Note: the PDK is modified. The flow below ran on IHP SG13G2 with a modified .lib file, in which the cells' delays, pin capacitances and power were randomly rescaled. The results are therefore not those of the original IHP SG13G2. The other PDK files (.lef, .gds, wire RC) are unchanged.

`config.mk`:
```
export PLATFORM = ihp-sg13g2
export DESIGN_NAME = dmem_block_fetch
export DESIGN_NICKNAME = d
export VERILOG_FILES = /design/src/rtl/dmem_block_fetch_pkg.sv /design/src/rtl/dmem_block_fetch.sv
export SDC_FILE = /design/constraint.sdc
export NUM_CORES = 1
export LEC_CHECK = 0
export BUFFER_PORTS_ARGS = -buffer_cell sg13g2_buf_2
export CAP_MARGIN = 10
export CORE_MARGIN = 24
export CORE_UTILIZATION = 49
export CTS_CLUSTER_DIAMETER = 40
export CTS_CLUSTER_SIZE = 5
export DETAILED_ROUTE_END_ITERATION = 16
export GPL_TIMING_DRIVEN = 0
export LIB_FILES = /design/modified/sg13g2_stdcell_typ_1p20V_25C.lib
export PLACE_DENSITY = 0.9
export RECOVER_POWER = 25
export SYNTH_ARGS = -nofsm -noshare
export SYNTH_HDL_FRONTEND = slang
export SYNTH_SLANG_ARGS = --single-unit
export TNS_END_PERCENT = 1
```
`constraint.sdc`:
```
create_clock -name clk -period 3.2 [get_ports clk]
set_input_delay 0.32 -clock clk [delete_from_list [all_inputs] [get_ports clk]]
set_output_delay 0.32 -clock clk [all_outputs]
set_load 0.05 [all_outputs]
```
`src/rtl/dmem_block_fetch_pkg.sv`:
```
// Shared crypto datapath package.
// Holds the fetch FSM states and the block width.
package dmem_block_fetch_pkg;

  localparam int BLOCK_W = 128;

  typedef enum logic [1:0] {
    IDLE,
    REQ,
    HOLD,
    ERR
  } fetch_state_t;

endpackage

```
`src/rtl/dmem_block_fetch.sv`:
```
// DMEM block fetch controller.
// Reads blocks on data_ready rising edges and hands them to the core.
module dmem_block_fetch
  import dmem_block_fetch_pkg::*;
#(
  parameter int DATA_W  = BLOCK_W,
  parameter int CNT_W   = 8,
  parameter int TIMEOUT = 64
) (
  input  logic              clk,
  input  logic              rst_n,
  input  logic              start,
  input  logic [CNT_W-1:0]  num_blocks,
  output logic              dmem_read_enable,
  input  logic [DATA_W-1:0] dmem_read_data,
  input  logic              dmem_data_ready,
  output logic [DATA_W-1:0] blk_data,
  output logic              blk_valid,
  input  logic              blk_ready,
  output logic [CNT_W-1:0]  blk_count,
  output logic              busy,
  output logic              done,
  output logic              timeout_err
);

  localparam int WC_W = $clog2(TIMEOUT);
  localparam logic [WC_W-1:0] WC_LAST = WC_W'(TIMEOUT - 1);

  fetch_state_t      state_q, state_d;
  logic              ready_q;
  logic [WC_W-1:0]   wcnt_q, wcnt_d;
  logic              rd_en_q, rd_en_d;
  logic [DATA_W-1:0] data_q, data_d;
  logic              valid_q, valid_d;
  logic [CNT_W-1:0]  count_q, count_d;
  logic [CNT_W-1:0]  nblk_q, nblk_d;
  logic              done_q, done_d;
  logic              err_q, err_d;
  logic              rise;
  logic              last_blk;

  assign rise     = dmem_data_ready & ~ready_q;
  assign last_blk = (count_q + CNT_W'(1)) == nblk_q;

  always_ff @(posedge clk or negedge rst_n) begin
    if (!rst_n) begin
      state_q <= IDLE;
      ready_q <= 1'b0;
      wcnt_q  <= '0;
      rd_en_q <= 1'b0;
      data_q  <= '0;
      valid_q <= 1'b0;
      count_q <= '0;
      nblk_q  <= '0;
      done_q  <= 1'b0;
      err_q   <= 1'b0;
    end else begin
      state_q <= state_d;
      ready_q <= dmem_data_ready;
      wcnt_q  <= wcnt_d;
      rd_en_q <= rd_en_d;
      data_q  <= data_d;
      valid_q <= valid_d;
      count_q <= count_d;
      nblk_q  <= nblk_d;
      done_q  <= done_d;
      err_q   <= err_d;
    end
  end

  always_comb begin
    state_d = state_q;
    wcnt_d  = '0;
    rd_en_d = 1'b0;
    data_d  = data_q;
    valid_d = valid_q;
    count_d = count_q;
    nblk_d  = nblk_q;
    done_d  = 1'b0;
    err_d   = err_q;
    unique case (state_q)
      IDLE, ERR: begin
        if (start) begin
          err_d = 1'b0;
          if (num_blocks == '0) begin
            done_d  = 1'b1;
            state_d = IDLE;
          end else begin
            nblk_d  = num_blocks;
            count_d = '0;
            rd_en_d = 1'b1;
            state_d = REQ;
          end
        end
      end
      REQ: begin
        rd_en_d = 1'b1;
        wcnt_d  = wcnt_q + WC_W'(1);
        if (rise) begin
          data_d  = dmem_read_data;
          valid_d = 1'b1;
          rd_en_d = 1'b0;
          wcnt_d  = '0;
          state_d = HOLD;
        end else if (wcnt_q == WC_LAST) begin
          rd_en_d = 1'b0;
          wcnt_d  = '0;
          err_d   = 1'b1;
          state_d = ERR;
        end
      end
      HOLD: begin
        if (valid_q && blk_ready) begin
          // data is zeroed once consumed so ERR/IDLE present no stale block
          valid_d = 1'b0;
          data_d  = '0;
          count_d = count_q + CNT_W'(1);
          if (last_blk) begin
            done_d  = 1'b1;
            state_d = IDLE;
          end else begin
            rd_en_d = 1'b1;
            state_d = REQ;
          end
        end
      end
      default: state_d = IDLE;
    endcase
  end

  assign dmem_read_enable = rd_en_q;
  assign blk_data         = data_q;
  assign blk_valid        = valid_q;
  assign blk_count        = count_q;
  assign busy             = (state_q == REQ) | (state_q == HOLD);
  assign done             = done_q;
  assign timeout_err      = err_q;

endmodule

```
`ihp-sg13g2_excerpts/config.mk`:
```
# Excerpt of ihp-sg13g2/config.mk
# A value set with ?= is a default, which the design's own settings replace.
export DONT_USE_CELLS += \
sg13g2_lgcp_1 \
sg13g2_sighold \
sg13g2_slgcp_1 \
sg13g2_dfrbp_2
export CORE_MARGIN ?= 17.5
export PLACE_DENSITY ?= 0.65
export MIN_ROUTING_LAYER    ?= Metal2
export MAX_ROUTING_LAYER    ?= Metal5
```
`ihp-sg13g2_excerpts/tech.lef`:
```
# Excerpt of ihp-sg13g2/lef/sg13g2_tech.lef
LAYER Metal1
  TYPE ROUTING ;
  DIRECTION HORIZONTAL ;
  PITCH 0.42 ;
  WIDTH 0.16 ;
END Metal1
LAYER Metal2
  TYPE ROUTING ;
  DIRECTION VERTICAL ;
  PITCH 0.48 ;
  WIDTH 0.20 ;
END Metal2
LAYER Metal3
  TYPE ROUTING ;
  DIRECTION HORIZONTAL ;
  PITCH 0.42 ;
  WIDTH 0.20 ;
END Metal3
LAYER Metal4
  TYPE ROUTING ;
  DIRECTION VERTICAL ;
  PITCH 0.48 ;
  WIDTH 0.20 ;
END Metal4
LAYER Metal5
  TYPE ROUTING ;
  DIRECTION HORIZONTAL ;
  PITCH 0.42 ;
  WIDTH 0.20 ;
END Metal5
# Excerpt of ihp-sg13g2/lef/sg13g2_stdcell.lef
SITE CoreSite
  CLASS CORE ;
  SIZE 0.48 BY 3.78 ;
END CoreSite
```
`ihp-sg13g2_excerpts/setRC.tcl`:
```
# Excerpt of ihp-sg13g2/setRC.tcl
# kohm/um and pF/um, for estimates until the routed wires are extracted.
set_layer_rc -layer Metal2 -resistance 2.53519E-03 -capacitance 1.69121E-04
set_layer_rc -layer Metal3 -resistance 1.54329E-03 -capacitance 1.82832E-04
set_layer_rc -layer Metal4 -resistance 6.31424E-04 -capacitance 1.66454E-04
set_layer_rc -layer Metal5 -resistance 6.84051E-04 -capacitance 8.57431E-05
set_wire_rc -signal -resistance 2.07259E-03 -capacitance 1.73072E-04
set_wire_rc -clock -resistance 2.48603E-03 -capacitance 1.44812E-04
```
`ihp-sg13g2_excerpts/modified/cells.lib`:
```
/* Modified .lib (not the original IHP SG13G2 values) */
/* An excerpt, not the whole library; the values are the modified ones that the flow read. It holds,
   for a selection of cell families, the type with the most instances after synthesis of run 1. It
   also covers part of the worst setup path after synthesis of run 1. Delay tables are given for
   some arcs of that path, cut to the rows and columns near its slews and loads. Of an arc's
   conditions, only those that set its delay on the path are kept. Further tables are examples, with
   their first few index points only. Other cells, attributes and tables are omitted. */
/* /design/modified/sg13g2_stdcell_typ_1p20V_25C.lib (modified) */
library (sg13g2_stdcell_typ_1p20V_25C) {
  delay_model : table_lookup;
  capacitive_load_unit (1,pf);
  leakage_power_unit : "1pW";
  time_unit : "1ns";
  voltage_unit : "1V";
  nom_voltage : 1.2;
  power_lut_template (POWER_7x7ds1) {
    variable_1 : input_transition_time;
    variable_2 : total_output_net_capacitance;
  }
  lu_table_template (TIMING_DELAY_7x7ds1) {
    variable_1 : input_net_transition;
    variable_2 : total_output_net_capacitance;
  }
  power_lut_template (passive_POWER_7x1ds1) {
    variable_1 : input_transition_time;
  }
  cell (sg13g2_a21o_1) {
    area : 12.7008;
    pin (X) {
      direction : "output";
      function : "((A1*A2)+B1)";
      max_capacitance : 0.3;
      timing () {
        related_pin : "A2";
        timing_sense : positive_unate;
        timing_type : combinational;
        when : "!B1";
        cell_rise (TIMING_DELAY_7x7ds1) {
          index_1 ("0.174, 0.3294");
          index_2 ("0.001, 0.0234");
          values ( \
            "0.237426, 0.357843", \
            "0.298546, 0.422253" \
          );
        }
      }
    }
    pin (A1) {
      direction : "input";
      capacitance : 0.00241865;
    }
    pin (A2) {
      direction : "input";
      capacitance : 0.00249853;
    }
    pin (B1) {
      direction : "input";
      capacitance : 0.00234215;
    }
  }
  cell (sg13g2_a22oi_1) {
    area : 10.8486;
    cell_leakage_power : 170.804;
    pin (Y) {
      direction : "output";
      function : "!((A1*A2)+(B1*B2))";
      max_capacitance : 0.3;
      internal_power () {
        related_pin : "B2";
        rise_power (POWER_7x7ds1) {
          index_1 ("0.0186, 0.0966, 0.174");
          index_2 ("0.001, 0.0234, 0.039");
          values ( \
            "0.00216907, 0.00237389, 0.002364", \
            "0.0019471, 0.00218435, 0.00223499", \
            "0.00199103, 0.00216808, 0.00216093" \
          );
        }
      }
    }
    pin (A1) {
      direction : "input";
      capacitance : 0.00276221;
    }
    pin (A2) {
      direction : "input";
      capacitance : 0.00275516;
    }
    pin (B1) {
      direction : "input";
      capacitance : 0.0027037;
    }
    pin (B2) {
      direction : "input";
      capacitance : 0.0026837;
    }
  }
  cell (sg13g2_and4_1) {
    area : 14.5152;
    cell_leakage_power : 151.909;
    pin (X) {
      direction : "output";
      function : "(A*B*C*D)";
      max_capacitance : 0.3;
      timing () {
        related_pin : "D";
        timing_sense : positive_unate;
        timing_type : combinational;
        cell_rise (TIMING_DELAY_7x7ds1) {
          index_1 ("0.0966, 0.174, 0.3294");
          index_2 ("0.001, 0.0234");
          values ( \
            "0.333562, 0.499188", \
            "0.374413, 0.54212", \
            "0.437217, 0.610319" \
          );
        }
      }
    }
    pin (A) {
      direction : "input";
      capacitance : 0.0021091;
    }
    pin (B) {
      direction : "input";
      capacitance : 0.00222125;
    }
    pin (C) {
      direction : "input";
      capacitance : 0.00221716;
    }
    pin (D) {
      direction : "input";
      capacitance : 0.00222424;
    }
  }
  cell (sg13g2_buf_16) {
    area : 45.36;
    pin (X) {
      direction : "output";
      function : "A";
      max_capacitance : 4.8;
      timing () {
        related_pin : "A";
        timing_sense : positive_unate;
        timing_type : combinational;
        cell_rise (TIMING_DELAY_7x7ds1) {
          index_1 ("0.3294, 0.6408, 1.263");
          index_2 ("0.001, 0.3744");
          values ( \
            "0.237975, 0.364205", \
            "0.313612, 0.455705", \
            "0.415158, 0.581935" \
          );
        }
      }
    }
    pin (A) {
      direction : "input";
      capacitance : 0.0189254;
    }
  }
  cell (sg13g2_buf_2) {
    area : 9.072;
    cell_leakage_power : 321.335;
    pin (X) {
      direction : "output";
      function : "A";
      max_capacitance : 0.6;
    }
    pin (A) {
      direction : "input";
      capacitance : 0.00290738;
    }
  }
  cell (sg13g2_buf_4) {
    area : 14.5152;
    pin (X) {
      direction : "output";
      function : "A";
      max_capacitance : 1.2;
      timing () {
        related_pin : "A";
        timing_sense : positive_unate;
        timing_type : combinational;
        cell_rise (TIMING_DELAY_7x7ds1) {
          index_1 ("0.0186, 0.0966, 0.174");
          index_2 ("0.001, 0.0936");
          values ( \
            "0.109837, 0.227032", \
            "0.174471, 0.293499", \
            "0.220207, 0.343068" \
          );
        }
      }
    }
    pin (A) {
      direction : "input";
      capacitance : 0.00410939;
    }
  }
  cell (sg13g2_dfrbpq_1) {
    area : 48.9888;
    cell_leakage_power : 1005.72;
    pin (Q) {
      direction : "output";
      function : "IQ";
      max_capacitance : 0.3;
      timing () {
        related_pin : "CLK";
        timing_sense : non_unate;
        timing_type : rising_edge;
        cell_rise (TIMING_DELAY_7x7ds1) {
          index_1 ("0.0186, 0.0966");
          index_2 ("0.0648, 0.108");
          values ( \
            "0.697056, 0.944508", \
            "0.775517, 1.02313" \
          );
        }
      }
    }
    pin (CLK) {
      direction : "input";
      capacitance : 0.00265889;
      internal_power () {
        rise_power (passive_POWER_7x1ds1) {
          index_1 ("0.0186, 0.0966");
          values ( \
            "0.00961072, 0.00927463" \
          );
        }
      }
    }
    pin (D) {
      direction : "input";
      capacitance : 0.00136284;
    }
    pin (RESET_B) {
      direction : "input";
      capacitance : 0.00488319;
    }
    ff (IQ,IQN) {
      clear : "RESET_B'";
      clocked_on : "CLK";
      next_state : "D";
    }
  }
  cell (sg13g2_inv_1) {
    area : 5.4432;
    cell_leakage_power : 63.6332;
    pin (Y) {
      direction : "output";
      function : "!(A)";
      max_capacitance : 0.3;
      timing () {
        related_pin : "A";
        timing_sense : negative_unate;
        timing_type : combinational;
        cell_rise (TIMING_DELAY_7x7ds1) {
          index_1 ("0.0186, 0.0966");
          index_2 ("0.001, 0.0234");
          values ( \
            "0.0259115, 0.10697", \
            "0.0501901, 0.160498" \
          );
        }
      }
      internal_power () {
        related_pin : "A";
        rise_power (POWER_7x7ds1) {
          index_1 ("0.0186, 0.0966, 0.174");
          index_2 ("0.001, 0.0234");
          values ( \
            "0.000986941, 0.00126914", \
            "0.000986648, 0.00111205", \
            "0.00110591, 0.00107585" \
          );
        }
      }
    }
    pin (A) {
      direction : "input";
      capacitance : 0.00232263;
    }
  }
  cell (sg13g2_mux2_1) {
    area : 18.144;
    cell_leakage_power : 293.143;
    pin (X) {
      direction : "output";
      function : "(!S*A0)+(S*A1)";
      max_capacitance : 0.3;
    }
    pin (A0) {
      direction : "input";
      capacitance : 0.00241908;
    }
    pin (A1) {
      direction : "input";
      capacitance : 0.00250961;
    }
    pin (S) {
      direction : "input";
      capacitance : 0.00439377;
    }
  }
  cell (sg13g2_mux2_2) {
    area : 19.9584;
    pin (X) {
      direction : "output";
      function : "(!S*A0)+(S*A1)";
      max_capacitance : 0.6;
      timing () {
        related_pin : "S";
        timing_sense : negative_unate;
        timing_type : combinational;
        when : "(A0 * !A1)";
        cell_fall (TIMING_DELAY_7x7ds1) {
          index_1 ("0.0186, 0.0966");
          index_2 ("0.001, 0.0468, 0.078");
          values ( \
            "0.179155, 0.26718, 0.309781", \
            "0.216515, 0.304823, 0.347203" \
          );
        }
      }
    }
    pin (A0) {
      direction : "input";
      capacitance : 0.00241171;
    }
    pin (A1) {
      direction : "input";
      capacitance : 0.00250148;
    }
    pin (S) {
      direction : "input";
      capacitance : 0.0043867;
    }
  }
  cell (sg13g2_nand2_1) {
    area : 7.2576;
    cell_leakage_power : 101.557;
    pin (Y) {
      direction : "output";
      function : "!(A*B)";
      max_capacitance : 0.3;
      timing () {
        related_pin : "A";
        timing_sense : negative_unate;
        timing_type : combinational;
        cell_rise (TIMING_DELAY_7x7ds1) {
          index_1 ("0.0186, 0.0966, 0.174");
          index_2 ("0.001, 0.0234, 0.039");
          values ( \
            "0.0379391, 0.145057, 0.21726", \
            "0.0729884, 0.216287, 0.291066", \
            "0.0904794, 0.272724, 0.356435" \
          );
        }
      }
    }
    pin (A) {
      direction : "input";
      capacitance : 0.00354969;
    }
    pin (B) {
      direction : "input";
      capacitance : 0.00366309;
    }
  }
  cell (sg13g2_nor2_1) {
    area : 7.2576;
    cell_leakage_power : 88.7281;
    pin (Y) {
      direction : "output";
      function : "!(A+B)";
      max_capacitance : 0.3;
      timing () {
        related_pin : "A";
        timing_sense : negative_unate;
        timing_type : combinational;
        cell_rise (TIMING_DELAY_7x7ds1) {
          index_1 ("0.0186, 0.0966");
          index_2 ("0.001, 0.0234");
          values ( \
            "0.0834763, 0.344105", \
            "0.130565, 0.40604" \
          );
        }
      }
    }
    pin (A) {
      direction : "input";
      capacitance : 0.00331434;
    }
    pin (B) {
      direction : "input";
      capacitance : 0.00318178;
    }
  }
  cell (sg13g2_o21ai_1) {
    area : 9.072;
    cell_leakage_power : 250.747;
    pin (Y) {
      direction : "output";
      function : "!((A1+A2)*B1)";
      max_capacitance : 0.3;
      timing () {
        related_pin : "A1";
        timing_sense : negative_unate;
        timing_type : combinational;
        cell_rise (TIMING_DELAY_7x7ds1) {
          index_1 ("0.0186, 0.0966, 0.174");
          index_2 ("0.001, 0.0234");
          values ( \
            "0.113631, 0.380166", \
            "0.162092, 0.435254", \
            "0.193603, 0.4824" \
          );
        }
      }
    }
    pin (A1) {
      direction : "input";
      capacitance : 0.00313554;
    }
    pin (A2) {
      direction : "input";
      capacitance : 0.00310676;
    }
    pin (B1) {
      direction : "input";
      capacitance : 0.00298496;
    }
  }
  cell (sg13g2_or3_1) {
    area : 12.7008;
    cell_leakage_power : 114.608;
    pin (X) {
      direction : "output";
      function : "(A+B+C)";
      max_capacitance : 0.3;
      timing () {
        related_pin : "A";
        timing_sense : positive_unate;
        timing_type : combinational;
        cell_rise (TIMING_DELAY_7x7ds1) {
          index_1 ("0.0186, 0.0966");
          index_2 ("0.001, 0.0234");
          values ( \
            "0.0897334, 0.183754", \
            "0.146564, 0.241133" \
          );
        }
      }
    }
    pin (A) {
      direction : "input";
      capacitance : 0.00225698;
    }
    pin (B) {
      direction : "input";
      capacitance : 0.00219904;
    }
    pin (C) {
      direction : "input";
      capacitance : 0.00209068;
    }
  }
  cell (sg13g2_xnor2_1) {
    area : 14.5152;
    cell_leakage_power : 227.877;
    pin (Y) {
      direction : "output";
      function : "!(A^B)";
      max_capacitance : 0.3;
      timing () {
        related_pin : "A";
        timing_sense : non_unate;
        timing_type : combinational;
        cell_rise (TIMING_DELAY_7x7ds1) {
          index_1 ("0.0186, 0.0966");
          index_2 ("0.001, 0.0234");
          values ( \
            "0.0897536, 0.307585", \
            "0.135197, 0.360662" \
          );
        }
      }
    }
    pin (A) {
      direction : "input";
      capacitance : 0.00702724;
    }
    pin (B) {
      direction : "input";
      capacitance : 0.00636039;
    }
  }
}
```
The following results are with the modified .lib, not the original.
* Word level (Yosys, flattened, before mapping)
Cells that the tools add are included.
** Word-level totals
- Bits in registers :: 157
- Latch bits :: 0
- Bits in writable memories :: 0
- Memory bits (read-only) :: 0
- Input bits :: 141
- Output and inout bits :: 141
- Logic and storage cells :: 76
- Memories kept :: 0
** Operators by class
- Add/sub/neg operators :: 2
- Multiply operators :: 0
- Div/mod/pow operators :: 0
- Magnitude comparators :: 0
- Equal/unequal tests :: 12
- Shift-type cells :: 0
- Multiplexer cells :: 36
- Bitwise operators :: 4
- Reductions and logical operators :: 12
** Operators by type and width (count)
- $mux W128 :: 2
- $pmux W128 S2 :: 1
- $mux W8 :: 3
- $mux W6 :: 3
- $mux W1 :: 17
- $pmux W8 S2 :: 1
- $ne A2 B2 Y1 const B :: 6
- $reduce_and A3 Y1 :: 3
- $add A8 B1 Y8 const B :: 1
- $eq A8 B8 Y1 :: 1
- $logic_not A8 Y1 :: 1
- $mux W2 :: 4
- $reduce_and A4 Y1 :: 2
- $add A6 B1 Y6 const B :: 1
- $eq A6 B6 Y1 const B :: 1
- $pmux W1 S2 :: 3
- $pmux W2 S3 :: 1
- $reduce_bool A2 Y1 :: 3
- $eq A2 B2 Y1 const B :: 2
- $ne A3 B3 Y1 const B :: 1
- $pmux W1 S3 :: 1
- $eq A2 B1 Y1 const B :: 1
- $logic_not A2 Y1 :: 1
- $not A1 Y1 :: 2
- other kinds (4) :: 4

* Depth between registers and ports, before layout
Gate-level depths: netlist of run 1.
- Depth after elaboration :: 5
- Mapped depth :: 9
- Depth with buffers taken out :: 5

* Least setup slack after synthesis of run 1
No wires, ideal clock.
- Path kind :: register -> register
- Start point :: register count_q[1] (netlist: blk_count[1])
- End point :: register done_q (netlist: done)
- Setup time :: 254 ps
- Data arrival time :: 2635 ps
- Required time :: 2946 ps
- Path slack :: 311 ps
- Cell stages (with the launch flop) :: 8
- Path buffers :: 2
- Clock period less this slack :: 2889 ps
- Path through :: dfrbpq_1 -> buf_16 -> and3_2 -> and4_1 -> buf_4 -> mux2_2 -> a221oi_1 -> a21o_1
** Between the ends
- Word-level cells in the longest chain between the ends :: 5
** Ends and longest elaborated chain
- start, declared :: RTL line dmem_block_fetch.sv:35 : logic [CNT_W-1:0] count_q, count_d;
- start signal, assigned :: RTL line dmem_block_fetch.sv:64 : count_q <= count_d;
- $add A8 B1 Y8 :: RTL line dmem_block_fetch.sv:43 : assign last_blk = (count_q + CNT_W'(1)) == nblk_q;
- $eq A8 B8 Y1 :: RTL line dmem_block_fetch.sv:43
- $mux W1 :: RTL line dmem_block_fetch.sv:118 : if (last_blk) begin
- $mux W1 :: RTL line dmem_block_fetch.sv:113 : if (valid_q && blk_ready) begin
- $pmux W1 S2 :: RTL line dmem_block_fetch.sv:81 : unique case (state_q)
- via done_d :: RTL line dmem_block_fetch.sv:37 : logic done_q, done_d;
- end signal, assigned :: RTL line dmem_block_fetch.sv:66 : done_q <= done_d;
- end, declared :: RTL line dmem_block_fetch.sv:37
The timed path passes the listed nets, and every way through them passes these cells.
A chain may end at the register's enable or synchronous reset.

* Final worst setup path of run 1
- Start point :: register count_q[1] (netlist: blk_count[1])
- End point :: register rd_en_q (netlist: dmem_read_enable)
** Between the ends
- Word-level cells in the longest chain between the ends :: 5
** Ends and longest elaborated chain
- $add A8 B1 Y8 :: RTL line dmem_block_fetch.sv:43
- $eq A8 B8 Y1 :: RTL line dmem_block_fetch.sv:43
- $mux W1 :: RTL line dmem_block_fetch.sv:118
- $mux W1 :: RTL line dmem_block_fetch.sv:113
- $pmux W1 S3 :: RTL line dmem_block_fetch.sv:81
- via rd_en_d :: RTL line dmem_block_fetch.sv:32 : logic rd_en_q, rd_en_d;
- end signal, assigned :: RTL line dmem_block_fetch.sv:61 : rd_en_q <= rd_en_d;
- end, declared :: RTL line dmem_block_fetch.sv:32
The timed path passes the listed nets, and every way through them passes these cells.

* The excerpt's cells in the synthesized netlist of run 1
** Instances and area
- dfrbpq_1 :: count 157, area of all instances 7691.2 um2
- inv_1 :: count 136, area of all instances 740.3 um2
- a22oi_1 :: count 132, area of all instances 1432.0 um2
- o21ai_1 :: count 16, area of all instances 145.2 um2
- buf_2 :: count 15, area of all instances 136.1 um2
- nor2_1 :: count 13, area of all instances 94.3 um2
- nand2_1 :: count 11, area of all instances 79.8 um2
- xnor2_1 :: count 9, area of all instances 130.6 um2
- mux2_1 :: count 8, area of all instances 145.2 um2
- buf_4 :: count 7, area of all instances 101.6 um2
- and4_1 :: count 5, area of all instances 72.6 um2
- a21o_1 :: count 4, area of all instances 50.8 um2
- buf_16 :: count 2, area of all instances 90.7 um2
- mux2_2 :: count 2, area of all instances 39.9 um2
- or3_1 :: count 1, area of all instances 12.7 um2
- other types (17) :: count 68, area of all instances 916.3 um2
- total :: count 586, area of all instances 11879.3 um2

* Slew, load and delay along the worst setup path after synthesis of run 1
No wires, ideal clock.
** Launch
- Path kind :: register -> register
- Launch clock arrival :: 0.0000 ns
** Arc by arc
- dfrbpq_1 :: timing arc CLK to Q, transitions rise to rise, slew at the input 0.0000 ns, output load 0.0692 pF, arc delay 0.7038 ns
- buf_16 :: timing arc A to X, transitions rise to rise, slew at the input 0.5938 ns, output load 0.0303 pF, arc delay 0.3131 ns
- and3_2 :: timing arc B to X, transitions rise to rise, slew at the input 0.0719 ns, output load 0.0125 pF, arc delay 0.3296 ns
- and4_1 :: timing arc D to X, transitions rise to rise, slew at the input 0.1249 ns, output load 0.0043 pF, arc delay 0.3729 ns
- buf_4 :: timing arc A to X, transitions rise to rise, slew at the input 0.1176 ns, output load 0.0225 pF, arc delay 0.2148 ns
- mux2_2 :: timing arc S to X, transitions rise to fall, slew at the input 0.0673 ns, output load 0.0088 pF, arc delay 0.2174 ns
- a221oi_1 :: timing arc A2 to Y, transitions fall to rise, slew at the input 0.0526 ns, output load 0.0025 pF, arc delay 0.2431 ns
- a21o_1 :: timing arc A2 to X, transitions rise to rise, slew at the input 0.1754 ns, output load 0.0014 pF, arc delay 0.2399 ns
** End of the path
- Data arrival time :: 2.6346 ns
- Required time :: 2.9457 ns
- Path slack :: 0.3110 ns

The following results are with the modified .lib, not the original.
==> results.sh, run 1 <==
export IMPL_track_usage=0.118
export IMPL_die_y_um=204
export IMPL_synth_xor_area_share=0.0171
export IMPL_dieArea_sq_um=41500
export IMPL_path_clk_slew_ns=0.04
export IMPL_post_drt_wl_per_cell_um=34.7
export IMPL_synth_area_sq_um=11900
export IMPL_drc=0
export IMPL_fin_crit_sh=0.914
export IMPL_synth_seq_area_share=0.647
export IMPL_hpwl_um=25500
export IMPL_rsz0062_at_grt="no"
export IMPL_cts_buffers=49
export IMPL_clock_path_buffers=3
export IMPL_p_leak_nw=988
export IMPL_p_per_area_nw_per_um2=469
export IMPL_wl_metal3_um=14800
export IMPL_drtIter0Drc=567
export IMPL_overflow=0
export IMPL_cts_root_buffer="buf_8"
export IMPL_synth_comb_area_leader="compound AO/OA/AOI/OAI gates"
export IMPL_vias_per_cell=6.20
export IMPL_area_growth_pct=52.1
export IMPL_worst_slack_ns=0.275
export IMPL_final_layout_size_suffix_gt1_frac=0.357
export IMPL_vias=6697
export IMPL_start_util=0.505
export IMPL_setup_tns_ns=0
export IMPL_gp_congestion=0.604
export IMPL_dpl_instance_area_sq_um=14900
export IMPL_pre_cts_ws_ns=-0.183
export IMPL_period_minus_slack_ns=2.92
export IMPL_crit_path_end_kind="flop"
export IMPL_cts_tree="done"
export IMPL_cp_required_ns=3.52
export IMPL_power_mw=8.48
export IMPL_final_area_sq_um=18100
export IMPL_antenna_found_initial=0
export IMPL_synth_distinct_cells=32
export IMPL_ios=282
export IMPL_drv_cap=0
export IMPL_crit_fanout=8
export IMPL_tightest_slew_ns=0.468
export IMPL_clock_sinks=157
export IMPL_cp_data_arrival_time_ns=3.24
export IMPL_synthMuxAreaShare=0.0156
export IMPL_cts_htree_levels=5
export IMPL_num_rows=40
export IMPL_fillers=821
export IMPL_wirelength_um=37400
export IMPL_ys_warn_count=1
export IMPL_synthCells=586
export IMPL_taps=0
export IMPL_insertion_delay_ns=0.65
export IMPL_slew_headroom=0.813
export IMPL_metal4_length_um=2210
export IMPL_grt_pass1_wl_um=54400
export IMPL_fmax_mhz=342
export IMPL_setup_viol=0
export IMPL_grt_max_degree=17
export IMPL_violations="max-fanout violations"
export IMPL_synth_net_count=727
export IMPL_maxSlewViolCount=0
export IMPL_hold_viol=0
export IMPL_ant_nets=0
export IMPL_metal2_length_um=20500
export IMPL_drv_fanout=1
export IMPL_synth_compound_area_frac=0.149
export IMPL_peakVddDrop_uv=9770
export IMPL_startpoint_type="flop"
export IMPL_hold_class="in2reg"
export IMPL_syn_area_per_cell_sq_um=20.3
export IMPL_antenna_cells=0
export IMPL_grt_pass1_vias=6678
export IMPL_first_pass_iters=4
export IMPL_status="finished, violations left"
export IMPL_nets=1220
export IMPL_synth_seq_cells=157
export IMPL_synth_simple_area_share=0.0509
export IMPL_fin_skew_ns=0.0108
export IMPL_fp_coreArea_sq_um=23500
export IMPL_portBuffers=281
export IMPL_path_class="reg2reg"
export IMPL_die_width_um=204
## area by class of cell
type / instances / area, sq um / area share
plain buffers: 42 / 688 / 0.0380
inverters: 136 / 740 / 0.0409
flip-flops and latches: 157 / 7690 / 0.426
repair buffers: 442 / 4660 / 0.258
clock buffers: 52 / 1530 / 0.0847
multi-input cells: 251 / 2770 / 0.153
## cell usage in the layout, fill, tap and decap left out, types with 2 or more instances in the layout
master,instances
a21o_1,4
a21oi_1,9
a221oi_1,4
a22oi_1,132
and2_1,2
and4_1,5
buf_1,59
buf_16,18
buf_2,302
buf_4,8
buf_8,47
dfrbpq_1,156
dlygate4sd3_1,102
inv_1,136
mux2_1,8
mux2_2,2
nand2_1,11
nand2_2,2
nand2b_1,3
nand3_1,9
nand3b_1,3
nand4_1,2
nor2_1,13
nor2_2,2
nor2b_1,3
nor4_2,2
o21ai_1,16
xnor2_1,9
xor2_1,5
## per-stage QoR
step / instances / hold slack, ns / utilization
2_1_floorplan: 586 / 0.387 / -
3_3_place_gp: 867 / 0.538 / 0.614
3_5_place_dp: 926 / 0.544 / 0.632
4_1_cts: 1078 / 0.000316 / 0.767
5_1_grt: 1080 / 0.00245 / 0.769
6_report: 1080 / 0.0317 / 0.769
## state kept, by name, indices dropped and copies added, names as in the netlist
register          cells
done                  1
wcnt_q                6
blk_valid             1
state_q               2
timeout_err           1
blk_data            128
nblk_q                8
ready_q               1
dmem_read_enable      1
blk_count             8
## Yosys cell counts
master / instances / area share
dfrbpq_1: 157 / 0.65
nor2_1: 13 / 0.0079
nand2_2: 2 / 0.0018
buf_4: 7 / 0.0086
a22oi_1: 132 / 0.12
nand3b_1: 3 / 0.0032
nand2_1: 11 / 0.0067
buf_8: 14 / 0.028
a21oi_1: 9 / 0.0069
inv_1: 136 / 0.062
and4_1: 5 / 0.0061
nor2b_1: 3 / 0.0023
nor3_1: 1 / 0.00076
nor4_2: 2 / 0.0037
a221oi_1: 4 / 0.0049
nand4_1: 2 / 0.0018
mux2_1: 8 / 0.012
nor2_2: 2 / 0.0018
and3_2: 1 / 0.0011
buf_16: 2 / 0.0076
or3_1: 1 / 0.0011
and3_1: 1 / 0.0011
xnor2_1: 9 / 0.011
o21ai_1: 16 / 0.012
buf_2: 15 / 0.011
mux2_2: 2 / 0.0034
a21o_1: 4 / 0.0043
buf_1: 4 / 0.0024
xor2_1: 5 / 0.0061
and2_1: 2 / 0.0015
nand3_1: 9 / 0.0069
nand2b_1: 4 / 0.0031
## kinds of logic (layout without fill, tap and decap cells)
logic type / after synthesis / in the layout
compound gates: 165 / 165
xor+xnor: 14 / 14
buf+inv: 178 / 672
flops: 157 / 157
mux: 10 / 10
simple gates: 62 / 62
## routing by layer
| metal | GRT usage | part of all wire |
|---|---|---|
| Metal2 | 0.326 | 0.55 |
| Metal3 | 0.162 | 0.39 |
| Metal4 | 0.00211 | 0.059 |
| Metal5 | 0 | 0 |
## power by group
part	internal [mW]	total (mW)	switching [mW]
combinational	0.748	3.05	2.30
clock	1.03	1.72	0.690
sequential	3.36	3.71	0.348
total	5.14	8.48	3.34
## repair_timing
action,CTS,global route
resized for setup,2,6
setup endpoints to repair,64,83
hold endpoints to repair,100,2
pin swaps,0,1
setup buffers,0,0
hold buffers,100,2
## path summary, 6_finish.rpt
check | start | end | slack [ns] | depth (start not counted)
min | dmem_read_data[14] | blk_data[14] | 0.03 | 3
max in group asynchronous | rst_n | blk_data[20] | 1.25 | 6
min in group asynchronous | rst_n | blk_data[2] | 0.60 | 3
max reg2reg | blk_count[1] | dmem_read_enable | 0.28 | 8
min reg2reg | nblk_q[2] | nblk_q[2] | 0.61 | 1
max | blk_count[1] | dmem_read_enable | 0.28 | 8
## critical path: stages (launching register included)
cell,delay (ns)
dfrbpq_1,0.50
buf_16,0.21
buf_2,0.19
and3_2,0.38
and4_1,0.39
buf_4,0.22
mux2_2,0.23
a221oi_1,0.30
a22oi_1,0.18
Power figures use the tool's default switching activity.
==> inputs of run 2 (changes only) <==
--- a/config.mk
+++ b/config.mk
@@ -5,16 +5,17 @@
 export SDC_FILE = /design/constraint.sdc
 export NUM_CORES = 1
 export LEC_CHECK = 0
+export ABC_AREA = 0
 export BUFFER_PORTS_ARGS = -buffer_cell sg13g2_buf_2
 export CAP_MARGIN = 10
 export CORE_MARGIN = 24
-export CORE_UTILIZATION = 49
+export CORE_UTILIZATION = 50
 export CTS_CLUSTER_DIAMETER = 40
 export CTS_CLUSTER_SIZE = 5
 export DETAILED_ROUTE_END_ITERATION = 16
 export GPL_TIMING_DRIVEN = 0
 export LIB_FILES = /design/modified/sg13g2_stdcell_typ_1p20V_25C.lib
-export PLACE_DENSITY = 0.9
+export PLACE_DENSITY = 0.92
 export RECOVER_POWER = 25
 export SYNTH_ARGS = -nofsm -noshare
 export SYNTH_HDL_FRONTEND = slang
==> constraint.sdc (replaced) <==
create_clock -name clk -period 3.4 [get_ports clk]
set_input_delay 0.34 -clock clk [delete_from_list [all_inputs] [get_ports clk]]
set_output_delay 0.34 -clock clk [all_outputs]
set_load 0.05 [all_outputs]
The following results are with the modified .lib, not the original.
==> run 2 against run 1 <==
  * Die area is 1.5% lower
  * Wire length decreased by 3.9%
  * Maximum frequency shrank 5.5%
  * Non-clock buffer count down 40
  * Core utilization is 2.2 points lower
  * Sequential share of layout area is 1.6 points higher
  * Global-route usage shrank 0.78 points
  * Critical endpoint is now blk_data[67]
  * The run still ends with max-fanout violations unresolved
  * Via count is 3.9% lower
  * Largest power group unchanged
==> results.sh, run 2 (synthesis results as in run 1) <==
export IMPL_drv_fanout=1
export IMPL_track_usage=0.110
export IMPL_timing_hold_ws_ns=0.0211
export IMPL_die_y_um=202
export IMPL_overflow=0
export IMPL_critPathTopFamily="buffers and inverters"
export IMPL_rr_worst_depth=10
export IMPL_final_util=0.747
export IMPL_hold_path_startpoint="dmem_read_data[21]"
export IMPL_final_common_cell="buf_2"
export IMPL_period_minus_slack_ns=3.10
export IMPL_cp_buffers_inverters=6
export IMPL_rsz0062_at_grt="no"
export IMPL_insertion_delay_ns=0.66
export IMPL_antenna_cells=0
export IMPL_grt_max_degree=17
export IMPL_gp_congestion=0.603
export IMPL_fin_crit_sh=0.911
export IMPL_setup_viol=0
export IMPL_path_class="reg2reg"
export IMPL_status="finished, violations left"
export IMPL_hpwl_um=25700
export IMPL_reg2reg_from="state_q[1]"
export IMPL_fmax_mhz=323
export IMPL_drv_cap=0
export IMPL_tightest_slew_ns=0.447
export IMPL_portBuffers=281
export IMPL_cp_required_ns=3.79
export IMPL_dieArea_sq_um=40900
export IMPL_vias_per_cell=6.19
export IMPL_start_util=0.510
export IMPL_fp_coreArea_sq_um=23300
export IMPL_clock_path_buffers=3
export IMPL_layout_common_cells="300 x buf_2, 157 x dfrbpq_1, 136 x inv_1, 132 x a22oi_1"
export IMPL_cp_data_arrival_time_ns=3.48
export IMPL_worst_r2r_setup_slack_ns=0.30
export IMPL_slowest_stage="dfrbpq_1"
export IMPL_vias=6436
export IMPL_post_drt_wl_per_cell_um=34.6
export IMPL_fin_skew_ns=0.0204
export IMPL_grt_pass1_wl_um=50500
export IMPL_power_mw=7.94
export IMPL_taps=0
export IMPL_crit_fanout=8
export IMPL_p_per_area_nw_per_um2=456
export IMPL_wirelength_um=36000
export IMPL_cts_tree="done"
export IMPL_crit_path_end_kind="flop"
export IMPL_hold_class="in2reg"
export IMPL_ant_nets=0
export IMPL_drc=0
export IMPL_antenna_found_initial=0
export IMPL_clock_sinks=157
export IMPL_path_clk_slew_ns=0.04
export IMPL_drtIter0Drc=575
export IMPL_violations="max-fanout violations"
export IMPL_maxSlewViolCount=0
export IMPL_startpoint="state_q[1]"
export IMPL_nets=1180
export IMPL_peakVddDrop_uv=6710
export IMPL_ios=282
export IMPL_largest_register_ffs=128
export IMPL_p_leak_nw=1010
export IMPL_slew_headroom=0.822
export IMPL_min_path_cells=3
export IMPL_cpPeakStageDelay_ns=0.52
export IMPL_area_growth_pct=46.5
export IMPL_worstPathCellList="nand2b_1 -> nor2_1 -> buf_2 -> nor2_2 -> buf_8 -> buf_2 -> buf_8 -> buf_1 -> a22oi_1 -> inv_1"
export IMPL_startpoint_type="flop"
export IMPL_grt_pass1_vias=6228
export IMPL_num_rows=40
export IMPL_hold_viol=0
export IMPL_cts_root_buffer="buf_8"
export IMPL_reg2reg_to="blk_data[67]"
export IMPL_die_width_um=202
export IMPL_cts_buffers=49
export IMPL_first_pass_iters=5
export IMPL_final_layout_size_suffix_gt1_frac=0.366
export IMPL_hold_end="blk_data[21]"
export IMPL_cts_htree_levels=5
run 2: changes by cell type in the layout (fill, tap and decap cells not counted), sizes merged:
cell / change
dlygate4sd3: -40
run 2: what timing repair did:
action | 4_1_cts | 5_1_grt
setup endpoints to repair | 4 | 5
setup buffers | 0 | 0
endpoints found under the hold margin | 41 | 21
hold buffers | 41 | 21
resized for setup | 1 | 1
gates cloned | 0 | 0
pin swaps | 0 | 0
run 2: worst reg2reg max path: cells and delay by family (launching register included):
kind            cells  stage delay, ns
buf+inv             6            1.43
simple gates        3            0.67
flops               1            0.52
compound gates      1            0.21
run 2: how the worst max path moves through the flow:
stage | slack (ns) | cells past startpoint | to
after floorplan | 0.51 | 7 | done
after global placement | -0.64 | 1 | blk_count[5]
after detailed placement | -0.02 | 10 | blk_data[67]
after CTS | 0.19 | 10 | blk_data[5]
after global routing | 0.01 | 10 | blk_data[67]
final | 0.30 | 10 | blk_data[67]
run 2: per-layer routing:
layer / vias up / routed length (um) / GRT usage
Metal5: - / 38 / 0
Metal3: 329 / 14300 / 0.158
Metal4: 4 / 2280 / 0.00491
Metal2: 3078 / 19400 / 0.293
Metal1: 3025 / - / -
run 2: final cells by class:
type	count	area (sq um)
Fill cell	849	5890
Timing Repair Buffer	402	3990
Clock buffer	52	1530
Multi-Input combinational cell	251	2770
Inverter	136	740
Sequential cell	157	7690
Buffer	42	688
run 2: report_power, final:
group	switching, mW	internal (mW)
logic	2.14	0.685
registers	0.328	3.16
clock network	0.658	0.971
total	3.13	4.82
run 2: metrics by stage:
| stage | instances | cell area [sq um] | TNS (ns) | setup WS (ns) |
|---|---|---|---|---|
| 5_1_grt | 1040 | 17400 | 0 | 0.0144 |
| 4_1_cts | 1019 | 17100 | 0 | 0.187 |
| 2_1_floorplan | 586 | 11900 | 0 | 0.511 |
| 6_report | 1040 | 17400 | 0 | 0.303 |
| 3_5_place_dp | 926 | 14900 | -0.0243 | -0.0243 |
| 3_3_place_gp | 867 | 14400 | -92.34 | -0.638 |
==> inputs of run 3 (changes only) <==
==> constraint.sdc (replaced) <==
create_clock -name clk -period 3.9 [get_ports clk]
set_input_delay 0.39 -clock clk [delete_from_list [all_inputs] [get_ports clk]]
set_output_delay 0.39 -clock clk [all_outputs]
set_load 0.05 [all_outputs]
The following results are with the modified .lib, not the original.
==> run 3 against run 2 <==
  * The flow still finishes with violations (max-fanout violations)
  * First-iteration DRC count fell by 22%
  * Register-to-register slack improved by 0.26 ns
  * Clock power fell by 14%
  * Global-route usage fell by 0.81 points
  * Clock skew fell by 0.0035 ns
  * Flip-flop and latch count did not move
  * Critical endpoint unchanged
  * Largest power group unchanged
  * Highest routed layer unchanged
==> results.sh, run 3 (synthesis results as in run 1) <==
export IMPL_crit_fanout=8
export IMPL_rsz0062_at_grt="no"
export IMPL_drv_cap=0
export IMPL_hold_viol=0
export IMPL_p_leak_nw=1060
export IMPL_vias=5913
export IMPL_metal4_length_um=1530
export IMPL_cts_root_buffer="buf_8"
export IMPL_seq_area_sq_um=7690
export IMPL_tightest_slew_ns=0.625
export IMPL_vias_per_cell=5.99
export IMPL_setup_tns_ns=0
export IMPL_worst_slack_ns=0.563
export IMPL_reg2reg_to="blk_data[67]"
export IMPL_peakVddDrop_uv=5710
export IMPL_hold_class="in2reg"
export IMPL_track_usage=0.102
export IMPL_clock_path_buffers=3
export IMPL_worst_r2r_setup_slack_ns=0.56
export IMPL_period_minus_slack_ns=3.34
export IMPL_taps=0
export IMPL_maxSlewViolCount=0
export IMPL_largest_register_ffs=128
export IMPL_violations="max-fanout violations"
export IMPL_hold_path_startpoint="num_blocks[6]"
export IMPL_min_path_cells=2
export IMPL_timing_hold_ws_ns=0.0423
export IMPL_drv_fanout=1
export IMPL_nets=1127
export IMPL_clock_sinks=157
export IMPL_die_y_um=202
export IMPL_hold_end="nblk_q[6]"
export IMPL_start_util=0.510
export IMPL_layout_common_cells="298 x buf_2, 157 x dfrbpq_1, 136 x inv_1, 132 x a22oi_1, 64 x buf_1"
export IMPL_reg2reg_from="state_q[1]"
export IMPL_rr_worst_depth=10
export IMPL_drtIter0Drc=449
export IMPL_cts_htree_levels=5
export IMPL_antenna_found_initial=0
export IMPL_pre_cts_ws_ns=0.476
export IMPL_area_growth_pct=39.2
export IMPL_post_drt_wl_per_cell_um=33.0
export IMPL_metal2_length_um=17400
export IMPL_gp_congestion=0.603
export IMPL_multi_input_area_sq_um=2770
export IMPL_dieArea_sq_um=40900
export IMPL_ant_nets=0
export IMPL_final_layout_size_suffix_gt1_frac=0.384
export IMPL_fmax_mhz=300
export IMPL_cts_tree="done"
export IMPL_ctsResizeCount=0
export IMPL_final_util=0.710
export IMPL_die_width_um=202
export IMPL_grt_pass1_vias=5979
export IMPL_overflow=0
export IMPL_antenna_cells=0
export IMPL_fillers=955
export IMPL_insertion_delay_ns=0.66
export IMPL_portBuffers=281
export IMPL_wl_metal3_um=13600
export IMPL_final_common_cell="buf_2"
export IMPL_grt_max_degree=17
export IMPL_num_rows=40
export IMPL_p_per_area_nw_per_um2=413
export IMPL_cp_required_ns=4.29
export IMPL_power_mw=6.82
export IMPL_cts_buffers=49
export IMPL_first_pass_iters=5
export IMPL_cp_data_arrival_time_ns=3.72
export IMPL_crit_path_end_kind="flop"
export IMPL_status="finished, violations left"
export IMPL_ios=282
export IMPL_cts_setup_buffers=0
export IMPL_wirelength_um=32600
export IMPL_fin_skew_ns=0.0169
export IMPL_fp_coreArea_sq_um=23300
export IMPL_startpoint_type="flop"
export IMPL_drc=0
export IMPL_grt_pass1_wl_um=47000
export IMPL_hpwl_um=25700
export IMPL_path_clk_slew_ns=0.04
export IMPL_setup_viol=0
export IMPL_fin_crit_sh=0.856
export IMPL_slew_headroom=0.751
export IMPL_path_class="reg2reg"
run 3: cell count changes in the layout (fill, tap and decap cells not counted), sizes merged:
| cell | before | now |
|---|---|---|
| dlygate4sd3 | 62 | 9 |
run 3: what timing repair did:
| action | CTS | global route |
|---|---|---|
| endpoints found under the setup margin | 0 | 0 |
| hold buffers | 1 | 8 |
| hold endpoints to repair | 1 | 8 |
run 3: final cells by class:
class / count / area share
flip-flops and latches: 157 / 0.465
plain buffers: 42 / 0.0416
multi-input cells: 251 / 0.167
inverters: 136 / 0.0448
clock buffers: 52 / 0.0926
repair buffers: 349 / 0.189
run 3: critical path, cell delays in order, from the launching register on:
cell,delay [ns]
dfrbpq_1,0.53
nand2b_1,0.28
nor2_1,0.13
buf_2,0.20
nor2_2,0.26
buf_8,0.22
buf_1,0.53
buf_8,0.32
buf_1,0.32
a22oi_1,0.21
inv_1,0.07
run 3: routing by layer:
layer,up-vias,GRT usage,share of wire
Metal1,2921,-,-
Metal2,2765,0.264,0.53
Metal3,225,0.153,0.42
Metal4,2,0.00352,0.047
Metal5,-,0,0.00055
run 3: where the power goes:
group | switching (mW) | internal, mW
Combinational | 1.82 | 0.580
Clock | 0.556 | 0.846
Sequential | 0.270 | 2.76
Total | 2.64 | 4.18
run 3: worst max-delay path by stage:
stage | startpoint | slack (ns) | endpoint | depth (start not counted)
5_1_grt | state_q[1] | 0.19 | blk_data[67] | 10
4_1_cts | state_q[1] | 0.46 | blk_data[67] | 10
2_1_floorplan | blk_count[1] | 1.01 | done | 7
3_3_place_gp | rst_n | -0.19 | blk_count[5] | 1
6_report | state_q[1] | 0.56 | blk_data[67] | 10
3_5_place_dp | state_q[1] | 0.48 | blk_data[67] | 10
run 3: stage by stage:
stage,instances,instance area (sq um)
2_1_floorplan,586,11900
3_3_place_gp,867,14400
3_5_place_dp,926,14900
4_1_cts,979,16400
5_1_grt,987,16500
6_report,987,16500
